**src/rtl/prt_scaler_vout.sv**
```systemverilog
// Scaler output stage: turns qualified VS/DE pixel samples into a tagged {SOF,EOL,RGB}
// stream through a one-word hold register and a first-word-fall-through FIFO.
module prt_scaler_vout #(
  parameter int P_PPC        = 4,
  parameter int P_BPC        = 8,
  parameter int P_FIFO_DEPTH = 16
) (
  input  logic                       CLK_IN,
  input  logic                       RST_IN,
  input  logic                       CKE_IN,
  input  logic                       VS_IN,
  input  logic                       HS_IN,
  input  logic                       DE_IN,
  input  logic [P_PPC*P_BPC-1:0]     R_IN,
  input  logic [P_PPC*P_BPC-1:0]     G_IN,
  input  logic [P_PPC*P_BPC-1:0]     B_IN,
  output logic [3*P_PPC*P_BPC-1:0]   M_DAT_OUT,
  output logic                       M_SOF_OUT,
  output logic                       M_EOL_OUT,
  output logic                       M_VLD_OUT,
  input  logic                       M_RDY_IN,
  output logic                       OVF_OUT,
  output logic [15:0]                LINES_OUT
);

  localparam int DW = 3 * P_PPC * P_BPC;
  localparam int WW = DW + 2;
  localparam int AW = $clog2(P_FIFO_DEPTH);
  localparam int CW = AW + 1;

  typedef enum logic [1:0] {S_IDLE, S_ACTIVE, S_DROP} state_t;

  state_t          state, state_nxt;
  logic            vs_prev;
  logic            vs_rise;
  logic            sof_armed;
  logic            hold_vld;
  logic            hold_sof;
  logic [DW-1:0]   hold_dat;
  logic            wr_pend;
  logic [WW-1:0]   wr_word;
  logic [15:0]     line_cnt;

  logic [WW-1:0]   mem [P_FIFO_DEPTH];
  logic [AW-1:0]   wr_ptr, rd_ptr;
  logic [CW-1:0]   count;
  logic            fifo_full, rd_en, wr_req, wr_en, ovf_evt;

  // Line boundaries come from DE alone; HS is deliberately ignored.
  logic unused_hs;
  assign unused_hs = HS_IN;

  assign vs_rise   = CKE_IN & VS_IN & ~vs_prev;
  assign fifo_full = (count == CW'(P_FIFO_DEPTH));
  assign M_VLD_OUT = (count != '0);
  assign rd_en     = M_VLD_OUT & M_RDY_IN;
  assign wr_req    = wr_pend & (state != S_DROP);
  assign wr_en     = wr_req & (~fifo_full | rd_en);
  assign ovf_evt   = wr_req & fifo_full & ~rd_en;

  assign {M_SOF_OUT, M_EOL_OUT, M_DAT_OUT} = M_VLD_OUT ? mem[rd_ptr] : '0;

  // NOTE: sequential state uses non-blocking assignments so every register samples pre-edge values.
  always_ff @(posedge CLK_IN) begin
    if (RST_IN) state <= S_IDLE;
    else        state <= state_nxt;
  end

  // NOTE: the default assignment first keeps this block free of inferred latches.
  always_comb begin
    state_nxt = state;
    case (state)
      S_IDLE:   if (vs_rise) state_nxt = S_ACTIVE;
      S_ACTIVE: if (ovf_evt) state_nxt = S_DROP;
      S_DROP:   if (vs_rise) state_nxt = S_ACTIVE;
      default:  state_nxt = S_IDLE;
    endcase
  end

  // Word assembly: a word is only resolved (EOL or not) when the next qualified sample arrives.
  always_ff @(posedge CLK_IN) begin
    if (RST_IN) begin
      vs_prev   <= 1'b0;
      sof_armed <= 1'b0;
      hold_vld  <= 1'b0;
      hold_sof  <= 1'b0;
      hold_dat  <= '0;
      wr_pend   <= 1'b0;
      wr_word   <= '0;
      line_cnt  <= '0;
      LINES_OUT <= '0;
    end else begin
      wr_pend <= 1'b0;
      if (CKE_IN) begin
        vs_prev <= VS_IN;
        if (vs_rise) begin
          sof_armed <= 1'b1;
          hold_vld  <= 1'b0;
          line_cnt  <= '0;
          if (state != S_IDLE) LINES_OUT <= line_cnt;
        end else if (state == S_ACTIVE) begin
          if (DE_IN) begin
            hold_dat  <= {R_IN, G_IN, B_IN};
            hold_sof  <= sof_armed;
            hold_vld  <= 1'b1;
            sof_armed <= 1'b0;
            wr_pend   <= hold_vld;
            wr_word   <= {hold_sof, 1'b0, hold_dat};
          end else if (hold_vld) begin
            hold_vld <= 1'b0;
            wr_pend  <= 1'b1;
            wr_word  <= {hold_sof, 1'b1, hold_dat};
            if (line_cnt != 16'hFFFF) line_cnt <= line_cnt + 16'd1;
          end
        end
      end
    end
  end

  // FIFO bookkeeping; a write into a full FIFO is only legal alongside a read.
  always_ff @(posedge CLK_IN) begin
    if (RST_IN) begin
      wr_ptr  <= '0;
      rd_ptr  <= '0;
      count   <= '0;
      OVF_OUT <= 1'b0;
    end else begin
      if (wr_en) wr_ptr <= wr_ptr + AW'(1);
      if (rd_en) rd_ptr <= rd_ptr + AW'(1);
      case ({wr_en, rd_en})
        2'b10:   count <= count + CW'(1);
        2'b01:   count <= count - CW'(1);
        default: count <= count;
      endcase
      if (state == S_DROP && vs_rise) OVF_OUT <= 1'b0;
      else if (ovf_evt)               OVF_OUT <= 1'b1;
    end
  end

  // NOTE: storage array has no reset; validity is carried entirely by count and the pointers.
  always_ff @(posedge CLK_IN) begin
    if (wr_en) mem[wr_ptr] <= wr_word;
  end

endmodule

```
**config.mk**
```make
export PLATFORM = ihp-sg13g2
export DESIGN_NAME = prt_scaler_vout
export DESIGN_NICKNAME = d
export VERILOG_FILES = /design/src/rtl/prt_scaler_vout.sv
export SDC_FILE = /design/constraint.sdc
export NUM_CORES = 2
export LEC_CHECK = 0
export BUFFER_PORTS_ARGS = -buffer_cell sg13g2_buf_4
export CORE_MARGIN = 20
export CORE_UTILIZATION = 61
export DETAILED_ROUTE_END_ITERATION = 8
export PLACE_DENSITY = 0.85
export SYNTH_ARGS = -nofsm -noshare
export SYNTH_HDL_FRONTEND = slang
export SYNTH_SLANG_ARGS = --single-unit
```
**constraint.sdc**
```tcl
create_clock -name CLK_IN -period 1.8 [get_ports CLK_IN]
set_input_delay 0.36 -clock CLK_IN [delete_from_list [all_inputs] [get_ports CLK_IN]]
set_output_delay 0.36 -clock CLK_IN [all_outputs]
set_load 0.02 [all_outputs]
```
==> metrics.txt <==
# TYPE chip_impl_metric gauge
chip_impl_metric{name="num_tap_cells",unit=""} 0
chip_impl_metric{name="cts_buffers",unit=""} 309
chip_impl_metric{name="cts.sinks",unit=""} 1819
chip_impl_info{name="violations_in_the_final_reports",value="max-fanout violations, negative setup slack"} 1
chip_impl_metric{name="core_region_area",unit="um^2"} 250800
chip_impl_info{name="synth_top_cells_by_count",value="sg13g2_dfrbpq_1, sg13g2_mux2_1, sg13g2_mux4_1, sg13g2_buf_1, sg13g2_a21oi_1"} 1
chip_impl_metric{name="wl_per_cell",unit="um"} 42.14
chip_impl_metric{name="grt_antenna_before_repair",unit=""} 1
chip_impl_metric{name="drive_gt1_frac",unit=""} 0.1575
chip_impl_metric{name="post-route-worst-setup-slack",unit="ps"} -458.5
chip_impl_metric{name="gr-total-overflow",unit=""} 0
chip_impl_metric{name="fp.dieH",unit="um"} 542.8
chip_impl_metric{name="die_area",unit="um^2"} 294600
chip_impl_info{name="path_class",value="flip-flop to output port"} 1
chip_impl_metric{name="portBuffers",unit=""} 217
chip_impl_metric{name="setup_viol_count_final",unit=""} 506
chip_impl_info{name="yosysMostFrequentCell",value="sg13g2_dfrbpq_1"} 1
chip_impl_metric{name="slew-limit-headroom",unit=""} 0.8475
chip_impl_metric{name="firstDrtPassIters",unit=""} 6
chip_impl_metric{name="final-instance-count-excl-fill",unit=""} 8578
chip_impl_info{name="critical_path.slowest_cell",value="sg13g2_o21ai_1"} 1
chip_impl_metric{name="routed_wirelength",unit="um"} 361500
chip_impl_metric{name="power_per_cell_area",unit="nW/um^2"} 530.5
chip_impl_metric{name="final_hold_viol_count",unit=""} 0
chip_impl_metric{name="grt_pass1_wl",unit="um"} 465300
chip_impl_info{name="rsz0062_at_grt",value="yes"} 1
chip_impl_metric{name="synth.yosys.warnings",unit=""} 1
chip_impl_metric{name="boundaryPins",unit=""} 219
chip_impl_metric{name="timing.final.crit_share",unit=""} 1.255
chip_impl_metric{name="detailroute.via_count",unit=""} 58005
chip_impl_metric{name="clkTransAtPathRegs",unit="ps"} 30
chip_impl_metric{name="timing.critical_path.required",unit="ps"} 1440
chip_impl_info{name="postSynth.topFlopCell",value="sg13g2_dfrbpq_1"} 1
chip_impl_metric{name="postSynthRegisterBits",unit=""} 1819
chip_impl_metric{name="initialDrtViolationCount",unit=""} 4586
chip_impl_info{name="critPathMostFrequentCell",value="sg13g2_buf_16"} 1
chip_impl_metric{name="slew_viol_final",unit=""} 0
chip_impl_metric{name="timing.critical_path.arrival",unit="ps"} 1900
chip_impl_info{name="tritoncts",value="done"} 1
chip_impl_info{name="hold_path_class",value="primary input to flip-flop"} 1
chip_impl_metric{name="areaGrowthSynthToFinish",unit="%"} 27.56
chip_impl_metric{name="grt.total_usage",unit=""} 0.1343
chip_impl_metric{name="power.ir.vdd_worst",unit="mV"} 16.39
chip_impl_metric{name="insertion_delay",unit="ps"} 480
chip_impl_metric{name="cts.path.max_buffers",unit=""} 4
chip_impl_metric{name="worstMarginPinSlew",unit="ps"} 382.5
chip_impl_metric{name="final_period_demand_of_the_worst_path",unit="ps"} 2258
chip_impl_metric{name="register_area_share_after_synthesis",unit=""} 0.5780
chip_impl_metric{name="worst_case_clock_skew",unit="ps"} 55.69
chip_impl_info{name="timing.critical_path.cells",value="buf_16 > buf_16 > buf_16 > buf_4 > mux4_1 > a21oi_2 > o21ai_1 > buf_4"} 1
chip_impl_info{name="crit_end_category",value="output port"} 1
chip_impl_info{name="path_delay_family",value="buffers and inverters"} 1
chip_impl_metric{name="num-nets-final",unit=""} 8652
chip_impl_metric{name="gp_routability_congestion",unit=""} 0.4917
chip_impl_metric{name="synth.distinct_cells",unit=""} 33
chip_impl_metric{name="drv_fanout",unit=""} 1
chip_impl_info{name="setup.worst_path.start_class",value="flip-flop"} 1
chip_impl_info{name="leading_post_synthesis_cells_by_cell_area",value="sg13g2_dfrbpq_1, sg13g2_mux2_1, sg13g2_mux4_1"} 1
chip_impl_metric{name="place.detailed.instances",unit=""} 7947
chip_impl_metric{name="timing.critical_path.slowest_cell_delay",unit="ps"} 300
chip_impl_metric{name="die_x",unit="um"} 542.8
chip_impl_metric{name="max-cap-violations",unit=""} 0
chip_impl_metric{name="drt.antenna.violating_nets",unit=""} 0
chip_impl_metric{name="grt_pass1_vias",unit=""} 56294
chip_impl_metric{name="setup-tns-final",unit="ps"} -48080
chip_impl_metric{name="h-tree-depth",unit=""} 6
chip_impl_metric{name="via_per_inst",unit=""} 6.762
chip_impl_metric{name="synth_cells",unit=""} 5610
chip_impl_metric{name="place.detailed.hpwl",unit="um"} 209500
chip_impl_metric{name="placement_rows",unit=""} 132
chip_impl_metric{name="post_synth.cell_area_avg",unit="um^2"} 27.48
chip_impl_metric{name="maxClockFrequency",unit="GHz"} 0.4428
chip_impl_info{name="run_status",value="finished with violations"} 1
chip_impl_metric{name="worstPathMaxFanout",unit=""} 7
chip_impl_metric{name="start_util",unit=""} 0.6149
chip_impl_metric{name="synth.cell_area",unit="um^2"} 154200
chip_impl_metric{name="leakage",unit="nW"} 5447
chip_impl_metric{name="netlist.area_leader.share",unit=""} 0.5780
chip_impl_info{name="cts.root.buffer_cell",value="sg13g2_buf_16"} 1
chip_impl_metric{name="grt_start_max_net_pins",unit=""} 17
chip_impl_info{name="synth_top_cell_by_area",value="sg13g2_dfrbpq_1"} 1
chip_impl_metric{name="drc",unit=""} 0
chip_impl_metric{name="crit_buf_inv",unit=""} 5
layout by cell type (no fill, tap or decap), drive strengths merged, types with 92 or more instances in the layout:
master       count
and2           103
dfrbpq        1819
tiehi         1819
dlygate4sd3    100
nand2          241
mux2          1676
buf           1701
mux4           392
nor2b          109
a22oi           92
o21ai          109
a21oi          243
metrics by stage:
step | cell area, um^2 | util | setup slack, ps | hold WS (ps) | power [mW]
after floorplan | 167400 | - | 233.9 | 273.2 | 59.59
after global placement | 170900 | 0.6814 | -93.84 | 283.8 | 61.32
after detailed placement | 170900 | 0.6815 | -227.6 | 287.3 | 61.37
after CTS | 191200 | 0.7627 | -481.8 | 7.231 | 102.4
after global routing | 196700 | 0.7843 | -799.8 | 105.8 | 105.9
final | 196700 | 0.7843 | -458.5 | 226.3 | 104.3
layer usage:
layer	GRT usage	part of all wire	up-vias	wire length, um
Metal5	0	0.00083	-	300
Metal2	0.3464	0.54	28618	194800
Metal4	0.008147	0.078	45	28030
Metal3	0.1975	0.38	2962	138400
Metal1	-	-	26380	-
sequential cells by signal (all words and copies together) (netlist names), named ones only:
name       flops
LINES_OUT     16
OVF_OUT        1
state          2
vs_prev        1
line_cnt      16
count          5
wr_ptr         4
hold_dat      96
wr_pend        1
wr_word       98
hold_vld       1
rd_ptr         4
hold_sof       1
mem         1568
sof_armed      1
worst register-to-register path, stage delays in order (launching register included):
cell and delay, ps:
sg13g2_dfrbpq_1 220, sg13g2_nor4_2 60, sg13g2_buf_8 90, sg13g2_buf_1 90
sg13g2_a221oi_1 190, sg13g2_buf_2 160, sg13g2_nand4_1 160, sg13g2_buf_1 110
sg13g2_buf_1 80, sg13g2_buf_4 150, sg13g2_buf_8 110, sg13g2_buf_2 160
sg13g2_buf_1 130, sg13g2_mux2_1 140
where the power goes:
part / internal [mW] / switching [mW] / total (mW)
Combinational: 5.28 / 3.43 / 8.71
Sequential: 54.9 / 0.0452 / 54.9
Clock: 27.2 / 13.5 / 40.7
layout make-up:
cell class                      count  area [um^2]
Clock buffer                      337        15290
Multi-Input combinational cell   3115        55460
Sequential cell                  1819        89120
Tie cell                         1819        13200
Antenna cell                        1        5.443
Clock inverter                      2        16.33
Timing Repair Buffer             1464        23470
Fill cell                        7387        54080
Inverter                           21        116.1
cell families after synthesis:
kind of cell	synth area share
and+or+nand+nor	0.03224
buffers and inverters	0.06651
muxes	0.2941
DFF	0.5780
AOI/OAI and AO/OA	0.02886
xor gates and xnor gates	0.0002824
other	0.00004707
repair_timing:
item                                   in CTS  in global routing
endpoints found under the hold margin      94                  6
setup buffers                              51                159
resized for setup                         405                455
setup endpoints to repair                 110               1165
cloned                                      0                  0
hold buffers                               94                  6
pin swaps                                  76                137
worst paths after layout:
kind | start | endpoint | slack, ps | cells past startpoint
min reg2reg | hold_dat[44] | hold_dat[44] | 290 | 2
max | flip-flop | M_DAT_OUT[23] | -460 | 8
max reg2reg | count[0] | mem[11][8] | -150 | 13
min | RST_IN | hold_dat[19] | 230 | 3
Note: power is estimated with default switching activity, not from simulation.
